`src/rtl/param_reg_file_pkg.sv`:
```
// Shared constants and helpers for the parametrised register file.
// Imported by the interface, the read-port sub-module and the top.
package regfile_pkg;

    localparam int DEF_DATA_W = 32;
    localparam int DEF_ADDR_W = 5;
    localparam int DEF_NUM_RD = 2;
    localparam int ZERO_REG   = 0;

    // Bit offset of lane `lane` inside a packed vector of `width`-bit lanes.
    function automatic int lane_lsb(input int lane, input int width);
        return lane * width;
    endfunction

endpackage

```
`src/rtl/param_reg_file_if.sv`:
```
// Decode/writeback-side bus of the register file.
// master = pipeline side; slave = register file.
interface param_reg_file_if
    import regfile_pkg::*;
#(
    parameter int DATA_W = DEF_DATA_W,
    parameter int ADDR_W = DEF_ADDR_W,
    parameter int NUM_RD = DEF_NUM_RD
) ();

    logic [NUM_RD*ADDR_W-1:0] rd_addr;
    logic [NUM_RD*DATA_W-1:0] rd_data;
    logic [NUM_RD-1:0]        rd_busy;
    logic                     wr_en;
    logic [ADDR_W-1:0]        wr_addr;
    logic [DATA_W-1:0]        wr_data;
    logic                     iss_en;
    logic [ADDR_W-1:0]        iss_addr;
    logic                     flush;
    logic                     busy_any;

    modport master (
        output rd_addr, wr_en, wr_addr, wr_data, iss_en, iss_addr, flush,
        input  rd_data, rd_busy, busy_any
    );

    modport slave (
        input  rd_addr, wr_en, wr_addr, wr_data, iss_en, iss_addr, flush,
        output rd_data, rd_busy, busy_any
    );

endinterface

```
`src/rtl/param_reg_file_read_port.sv`:
```
// One asynchronous read port: zero-register detect, optional write bypass,
// and data/busy selection from the registered state.
module rf_read_port
    import regfile_pkg::*;
#(
    parameter int DATA_W = DEF_DATA_W,
    parameter int ADDR_W = DEF_ADDR_W,
    parameter int NREGS  = 1 << DEF_ADDR_W,
    parameter bit BYPASS = 1'b1
) (
    input  logic [ADDR_W-1:0] addr,
    input  logic [DATA_W-1:0] regs [NREGS],
    input  logic [NREGS-1:0]  busy,
    input  logic              wr_en,
    input  logic [ADDR_W-1:0] wr_addr,
    input  logic [DATA_W-1:0] wr_data,
    output logic [DATA_W-1:0] data,
    output logic              busy_out
);

    logic is_zero;
    logic hit;

    assign is_zero = (addr == ADDR_W'(ZERO_REG));
    assign hit     = BYPASS && wr_en && (wr_addr == addr);

    // NOTE: every output gets a default at the top of always_comb so no path
    // through the block leaves it unassigned, which would infer a latch.
    always_comb begin
        data     = regs[addr];
        busy_out = busy[addr];
        if (is_zero) begin
            data     = '0;
            busy_out = 1'b0;
        end else if (hit) begin
            // The writeback completing now retires the producer as well.
            data     = wr_data;
            busy_out = 1'b0;
        end
    end

endmodule

```
`src/rtl/param_reg_file.sv`:
```
// General-purpose register file with hardwired zero register, optional
// write-to-read bypass and a per-register busy scoreboard for RAW detection.
module param_reg_file
    import regfile_pkg::*;
#(
    parameter int DATA_W = DEF_DATA_W,
    parameter int ADDR_W = DEF_ADDR_W,
    parameter int NUM_RD = DEF_NUM_RD,
    parameter bit BYPASS = 1'b1
) (
    input logic              clk,
    input logic              reset,
    param_reg_file_if.slave  bus
);

    localparam int NREGS = 1 << ADDR_W;

    logic [DATA_W-1:0] mem       [1:NREGS-1];
    logic [DATA_W-1:0] regs_view [NREGS];
    logic [NREGS-1:1]  busy_q;
    logic [NREGS-1:1]  busy_nxt;
    logic [NREGS-1:0]  busy_view;
    logic [DATA_W-1:0] lane_data [NUM_RD];
    logic [NUM_RD-1:0] lane_busy;

    // NOTE: the storage array is reset entry by entry because every register
    // must read zero after reset; that costs a reset leg on each flop.
    always_ff @(posedge clk) begin
        if (reset) begin
            for (int i = 1; i < NREGS; i++) begin
                mem[i] <= '0;
            end
        end else if (bus.wr_en && bus.wr_addr != ADDR_W'(ZERO_REG)) begin
            mem[bus.wr_addr] <= bus.wr_data;
        end
    end

    // Flush beats issue; issue beats a same-cycle writeback to that register.
    always_comb begin
        busy_nxt = busy_q;
        if (bus.flush) begin
            busy_nxt = '0;
        end else begin
            for (int a = 1; a < NREGS; a++) begin
                if (bus.iss_en && bus.iss_addr == ADDR_W'(a)) begin
                    busy_nxt[a] = 1'b1;
                end else if (bus.wr_en && bus.wr_addr == ADDR_W'(a)) begin
                    busy_nxt[a] = 1'b0;
                end
            end
        end
    end

    // NOTE: sequential state is updated with non-blocking assignments so all
    // flops sample pre-edge values regardless of block evaluation order.
    always_ff @(posedge clk) begin
        if (reset) begin
            busy_q <= '0;
        end else begin
            busy_q <= busy_nxt;
        end
    end

    always_comb begin
        regs_view[0] = '0;
        for (int i = 1; i < NREGS; i++) begin
            regs_view[i] = mem[i];
        end
    end

    assign busy_view    = {busy_q, 1'b0};
    assign bus.busy_any = |busy_q;

    for (genvar p = 0; p < NUM_RD; p++) begin : g_rd
        rf_read_port #(
            .DATA_W (DATA_W),
            .ADDR_W (ADDR_W),
            .NREGS  (NREGS),
            .BYPASS (BYPASS)
        ) u_port (
            .addr     (bus.rd_addr[lane_lsb(p, ADDR_W) +: ADDR_W]),
            .regs     (regs_view),
            .busy     (busy_view),
            .wr_en    (bus.wr_en),
            .wr_addr  (bus.wr_addr),
            .wr_data  (bus.wr_data),
            .data     (lane_data[p]),
            .busy_out (lane_busy[p])
        );
    end

    always_comb begin
        bus.rd_data = '0;
        for (int p = 0; p < NUM_RD; p++) begin
            bus.rd_data[lane_lsb(p, DATA_W) +: DATA_W] = lane_data[p];
        end
    end

    assign bus.rd_busy = lane_busy;

endmodule

```
`src/flat_wrapper.sv`:
```
// flat-port wrapper written by rule: the top's interface ports become plain ports
module param_reg_file_flat import regfile_pkg::*;
#(
    parameter int DATA_W = DEF_DATA_W,
    parameter int ADDR_W = DEF_ADDR_W,
    parameter int NUM_RD = DEF_NUM_RD,
    parameter bit BYPASS = 1'b1
)
  (clk, reset, bus_rd_addr, bus_wr_en, bus_wr_addr, bus_wr_data, bus_iss_en, bus_iss_addr, bus_flush, bus_rd_data, bus_rd_busy, bus_busy_any);
  param_reg_file_if #(.DATA_W(DATA_W), .ADDR_W(ADDR_W), .NUM_RD(NUM_RD)) bus_i ();
  input logic clk;
  input logic reset;
  input wire logic [$bits(bus_i.rd_addr)-1:0] bus_rd_addr;
  input wire logic [$bits(bus_i.wr_en)-1:0] bus_wr_en;
  input wire logic [$bits(bus_i.wr_addr)-1:0] bus_wr_addr;
  input wire logic [$bits(bus_i.wr_data)-1:0] bus_wr_data;
  input wire logic [$bits(bus_i.iss_en)-1:0] bus_iss_en;
  input wire logic [$bits(bus_i.iss_addr)-1:0] bus_iss_addr;
  input wire logic [$bits(bus_i.flush)-1:0] bus_flush;
  output wire logic [$bits(bus_i.rd_data)-1:0] bus_rd_data;
  output wire logic [$bits(bus_i.rd_busy)-1:0] bus_rd_busy;
  output wire logic [$bits(bus_i.busy_any)-1:0] bus_busy_any;
  assign bus_i.rd_addr = bus_rd_addr;
  assign bus_i.wr_en = bus_wr_en;
  assign bus_i.wr_addr = bus_wr_addr;
  assign bus_i.wr_data = bus_wr_data;
  assign bus_i.iss_en = bus_iss_en;
  assign bus_i.iss_addr = bus_iss_addr;
  assign bus_i.flush = bus_flush;
  assign bus_rd_data = bus_i.rd_data;
  assign bus_rd_busy = bus_i.rd_busy;
  assign bus_busy_any = bus_i.busy_any;
  param_reg_file #(.DATA_W(DATA_W), .ADDR_W(ADDR_W), .NUM_RD(NUM_RD), .BYPASS(BYPASS)) u_core (.clk(clk), .reset(reset), .bus(bus_i));
endmodule
```
`config.mk`:
```
export PLATFORM = ihp-sg13g2
export DESIGN_NAME = param_reg_file_flat
export DESIGN_NICKNAME = d
export VERILOG_FILES = /design/src/rtl/param_reg_file_pkg.sv /design/src/rtl/param_reg_file_if.sv /design/src/rtl/param_reg_file_read_port.sv /design/src/rtl/param_reg_file.sv /design/src/flat_wrapper.sv
export SDC_FILE = /design/constraint.sdc
export NUM_CORES = 2
export LEC_CHECK = 0
export ABC_AREA = 1
export BUFFER_PORTS_ARGS = -buffer_cell sg13g2_buf_2
export CORE_MARGIN = 17
export CORE_UTILIZATION = 30
export DETAILED_ROUTE_END_ITERATION = 10
export SYNTH_ARGS = -nofsm -noshare
export SYNTH_HDL_FRONTEND = slang
export SYNTH_SLANG_ARGS = --single-unit
```
`constraint.sdc`:
```
create_clock -name clk -period 1.6 [get_ports clk]
set_input_delay 0.32 -clock clk [delete_from_list [all_inputs] [get_ports clk]]
set_output_delay 0.32 -clock clk [all_outputs]
set_load 0.05 [all_outputs]
```
# After elaboration in Yosys (flattened, before gate mapping)

Memory sizes are Yosys's and may differ from the RTL's.
Index checks and enable logic that the tools add are counted.

Memories: 1
Bits in registers: 31
Bits in writable memories: 992
Output and inout port bits: 67

Memory list:

| name       | depth | width | rd ports | clocked after Yosys merged registers in | write ports | line                 | source |
|---|---|---|---|---|---|---|---|
| u_core.mem | 31    | 32    | 31       | 0                                       | 31          | param_reg_file.sv:18 | `logic [DATA_W-1:0] mem [1:NREGS-1];` |

Equality and inequality tests: 64
Bitwise operators: 2
Multiplexer cells: 88
Order comparisons: 4
Reductions and logical operators: 102

Operators by type and width:

| kind                                                                         | number |
|---|---|
| 32-bit binary-select mux with 5-bit select                                   | 2 |
| 32-bit 2-to-1 mux                                                            | 9 |
| 5-bit == test, second input constant                                         | 32 |
| 5-bit by 4-bit == test with 1-bit output, second input constant              | 16 |
| 1-bit 2-to-1 mux                                                             | 74 |
| 1-bit logical AND                                                            | 65 |
| 2-bit nonzero test                                                           | 31 |
| 5-bit by 3-bit == test with 1-bit output, second input constant              | 8 |
| 32-bit OR reduction                                                          | 1 |
| 31-bit OR reduction                                                          | 1 |
| 5-bit by 2-bit == test with 1-bit output, second input constant              | 4 |
| 6-bit greater-or-equal comparator, second input constant                     | 2 |
| 5-bit by 6-bit less-than comparator with 1-bit output, second input constant | 2 |
| 5-bit inverter with 6-bit output                                             | 2 |
| 1-bit binary-select mux with 5-bit select                                    | 2 |
| 5-bit by 1-bit == test with 1-bit output, second input constant              | 2 |
| 5-bit == test                                                                | 2 |
| 5-bit zero test                                                              | 2 |
| 5-bit 2-to-1 mux                                                             | 1 |
| 5-bit nonzero test                                                           | 1 |
| 2-bit OR reduction                                                           | 1 |

# Logic depth before layout (Yosys ltp)

Depth in word-level cells: 7
Depth in mapped cells: 14
Gate-level depth less buffers: 11

# By module

Synthesis repeated with hierarchy kept, for this count alone.

Cell total of the unflattened synthesis: 9896
Area total of the unflattened synthesis: 133441.9 um^2

By module, submodules not included:

| module         | area each (um^2) | sequential area each (um^2) | cells an instance | times used |
|---|---|---|---|---|
| param_reg_file | 87169.2          | 50115.5                     | 4856              | 1 |
| rf_read_port   | 23136.4          | 0.0                         | 2520              | 2 |

# Least setup slack after synthesis

No wires, ideal clock.

Path kind: input -> output
Start point: input port bus_rd_addr[1]
End point: output port bus_rd_data[16]
Cell stages on the path: 12
Path slack: -0.123 ns
Data required time: 1.280 ns
Arrival time: 1.403 ns
Cells stage by stage: buf_8 > buf_16 > nor2_2 > buf_8 > buf_16 > buf_16 > o21ai_1 > a21oi_2 > nor3_1 > a21oi_2 > nand2_1 > a21oi_1

Word-level cells in the longest chain between the ends: 6

Ends and longest elaborated chain:

| what                                                   | line                           | source |
|---|---|---|
| from (decl)                                            | flat_wrapper.sv:13             | `input wire logic [$bits(bus_i.rd_addr)-1:0] bus_rd_addr;` |
| 5-bit inverter with 6-bit output (not written as such) | param_reg_file_read_port.sv:30 | `data = regs[addr];` |
| 32-bit binary-select mux with 5-bit select             | param_reg_file_read_port.sv:30 |  |
| 32-bit 2-to-1 mux (not written as such) (2 in a row)   | param_reg_file_read_port.sv:30 |  |
| 32-bit 2-to-1 mux                                      | param_reg_file_read_port.sv:35 | `end else if (hit) begin` |
| 32-bit 2-to-1 mux (*)                                  | param_reg_file_read_port.sv:32 | `if (is_zero) begin` |
| to (decl)                                              | flat_wrapper.sv:20             | `output wire logic [$bits(bus_i.rd_data)-1:0] bus_rd_data;` |

Every way passes the cells marked *; elsewhere a longest branch is shown, timed or not. The select of a mux whose other input is x is not followed.

# Final worst setup path

Start point: input port bus_rd_addr[6]
End point: output port bus_rd_data[53]

The elaborated chain is that of the path after synthesis.

==> flow_metrics.tcl <==
set metrics [dict create \
    status "complete, but fails checks" \
    violations "fanout limit, setup timing" \
    dieWidth_um 676 \
    skew_ns 0 \
    cts_buffer_depth 4 \
    drv_slew 0 \
    synth.avg_cell_area_sq_um 14.8 \
    timing.slew.headroom_pct 84.2 \
    multi_input_area_sq_um 53800 \
    final-setup-viol-count 66 \
    fin_crit_ns 1.94 \
    wl_per_cell_um 36.9 \
    drtIter0Drc 5836 \
    fin_area_sq_um 156000 \
    place_area_sq_um 139000 \
    num_antenna_cells 0 \
    drv_fanout 1 \
    rsz0062_at_grt "true" \
    critPathMaxFanout 8 \
    root_buffer "buf_16" \
    fin_crit_sh_pct 121 \
    routabilityCongestion 0.529 \
    hold_class "input port to flip-flop" \
    powerDensity_nw_per_um2 439 \
    yosysWarnings 1 \
    synth_top_flop_cell "dfrbpq_1" \
    fillers 25642 \
    grt_max_degree 17 \
    clk_pin_slew_ns 0.02 \
    numCtsBuffers 177 \
    rrSetupSlack_ns 0.94 \
    r2r-end "u_core.mem[29][17]$_SDFFCE_PN0P_" \
    synthTopCellsByArea "dfrbpq_1, nand2_1, o21ai_1" \
    r2r_start "u_core.mem[29][17]$_SDFFCE_PN0P_" \
    clkSinkCount 1023 \
    hold_viol_final 0 \
    total_power_mw 68.3 \
    slowest_stage "buf_1" \
    start_kind "input port" \
    netlist.area_leader.share_pct 40.5 \
    nNetsFinal 10821 \
    clock_latency_ns 0.43 \
    hold_end "u_core.busy_q[23]$_SDFFE_PP0P_" \
    syn_to_final_growth_pct 26.0 \
    hold_buffers 0 \
    fin_util_pct 38.0 \
    vias 67932 \
    io_pins 124 \
    p_leak_nw 17100 \
    cp_common_cell "nand2_1" \
    antenna_left 0 \
    ys_types 37 \
    worstMarginPinSlew_ns 0.396 \
    fin_ws_ns -0.341 \
    tap_cells 0 \
    cp_data_arrival_time_ns 1.62 \
    dieArea_sq_um 457000 \
    drive_gt1_share_pct 22.9 \
    slowest_delay_ns 0.28 \
    die_h_um 676 \
    cp_data_required_time_ns 1.28 \
    synth-seq-cells 1023 \
    synthesis.area_sq_um 124000 \
    finalSetupTns_ns -17.99 \
    routed_wl_mm 397 \
    grt_antenna_before_repair 1 \
    reg2reg_depth 4 \
    core_sq_um 410000 \
    route.detailed.drc 0 \
    via_per_inst 6.31 \
    gr-total-overflow 0 \
    grt_usage_pct 10.8 \
    seqCellArea_sq_um 50400 \
    max-cap-violations 0 \
    netlist_instances 8378 \
    synth_top_area_cell "dfrbpq_1" \
    path_cells "buf_16, buf_1, buf_1, nand2_1, nand2_1, nand2_1, nand2_1, buf_4, nand2_2, a21oi_2, buf_8" \
    fmax_ghz 0.515 \
    rows 169 \
    dp_hpwl_mm 307 \
    grt_pass1_vias 63859 \
    first_pass_iters 5 \
    initial_core_util_pct 30.2 \
    whs_path_depth 3 \
    seq_area_frac_synth_pct 40.5 \
    grt_pass1_wl_mm 550 \
    worstSetupEndpointType "primary output" \
    pre_cts_ws_ns -0.803 \
    ir_drop_v 0.0235 \
    critPathKind "input port to primary output" \
    cts_tree "built" \
    worst_hold_startpoint "bus_flush" \
    portBuffers 123 \
    cts.htree.levels 5 \
]
[critical path: cells and delay by family]
kind            cells  cell delay [ns]
simple gates        5             0.36
compound gates      1             0.11
buf+inv             5             0.80
[metal layers]
layer / track usage, % / wire length [um]
Metal2: 23.8 / 175000
Metal3: 18.9 / 188000
Metal4: 0.690 / 31000
Metal5: 0.129 / 2450
[where the power goes]
group	internal, mW	switching [mW]
Sequential	34.9	0.0969
Combinational	3.53	4.93
Clock	16.1	8.71
Total	54.6	13.7
[synth_stat cells (5+ instances only)]
| master | number |
|---|---|
| a21o_1 | 18 |
| a21oi_1 | 784 |
| a21oi_2 | 61 |
| a221oi_1 | 5 |
| a22oi_1 | 25 |
| and2_1 | 5 |
| buf_1 | 140 |
| buf_16 | 151 |
| buf_2 | 47 |
| buf_4 | 145 |
| buf_8 | 366 |
| dfrbpq_1 | 1023 |
| inv_1 | 402 |
| inv_2 | 5 |
| inv_4 | 16 |
| inv_8 | 5 |
| nand2_1 | 2044 |
| nand2_2 | 227 |
| nand2b_1 | 235 |
| nand3_1 | 697 |
| nand4_1 | 8 |
| nor2_1 | 300 |
| nor2_2 | 22 |
| nor2b_1 | 33 |
| nor3_1 | 59 |
| nor3_2 | 8 |
| nor4_1 | 8 |
| o21ai_1 | 1517 |
| xor2_1 | 5 |
[placed cells by master (no fill, tap or decap), types with 17 or more instances in the layout]
master	instances
a21o_1	18
a21oi_1	633
a21oi_2	212
a22oi_1	25
buf_1	682
buf_16	376
buf_2	382
buf_4	247
buf_8	524
dfrbpq_1	891
dfrbpq_2	132
inv_1	349
inv_2	51
inv_4	17
nand2_1	1866
nand2_2	405
nand2b_1	231
nand3_1	697
nor2_1	251
nor2_2	71
nor2b_1	26
nor3_1	49
nor3_2	18
o21ai_1	1517
tiehi	1023
[how the worst max path moves through the flow]
| stage | end | startpoint | slack (ns) |
|---|---|---|---|
| 3_3_place_gp | bus_rd_data[51] | bus_rd_addr[5] | -0.65 |
| 2_1_floorplan | bus_rd_data[35] | bus_rd_addr[6] | -0.09 |
| 5_1_grt | bus_rd_data[0] | u_core.mem[26][0]$_SDFFCE_PN0P_ | -0.49 |
| 4_1_cts | bus_rd_data[32] | bus_rd_addr[7] | -0.38 |
| 6_report | bus_rd_data[53] | bus_rd_addr[6] | -0.34 |
| 3_5_place_dp | bus_rd_data[10] | bus_rd_addr[0] | -0.80 |
[kinds of logic (layout without fill, tap and decap cells)]
family / Yosys count / count (layout) / synth area share [%]
other: 1 / 1023 / 0.00587
multiplexers: 3 / 3 / 0.0440
buffers and inverters: 1277 / 2640 / 17.4
AO/OA/AOI/OAI: 2410 / 2410 / 18.1
XOR/XNOR: 5 / 5 / 0.0587
flip-flops: 1023 / 1023 / 40.5
AND/OR/NAND/NOR: 3659 / 3659 / 23.9
[sequential cells by signal, summed over array words and instances, names as in the netlist]
name           flops
u_core.mem       992
u_core.busy_q     31
[stage by stage]
step                cells  hold WS [ns]
global route        10763        0.0399
floorplan            9400         0.266
finish              10763         0.174
CTS                 10724        0.0924
detailed placement  10458         0.279
global placement    10446         0.277
[cell type report]
class | instances | share of cell area, %
multi-input combinational | 6077 | 34.5
sequential | 1023 | 32.3
timing repair buffer | 2034 | 21.4
tie | 1023 | 4.77
inverter | 428 | 1.76
clock inverter | 1 | 0.00349
clock buffer | 177 | 5.15
[timing repair]
| action | 4_1_cts | 5_1_grt |
|---|---|---|
| gates cloned | 0 | 0 |
| resized for setup | 930 | 296 |
| setup buffers | 113 | 48 |
| endpoints found under the setup margin | 67 | 67 |
| pin swaps | 296 | 250 |
| hold endpoints to repair | 0 | 0 |
No activity file was read; power rests on OpenSTA's default activity.
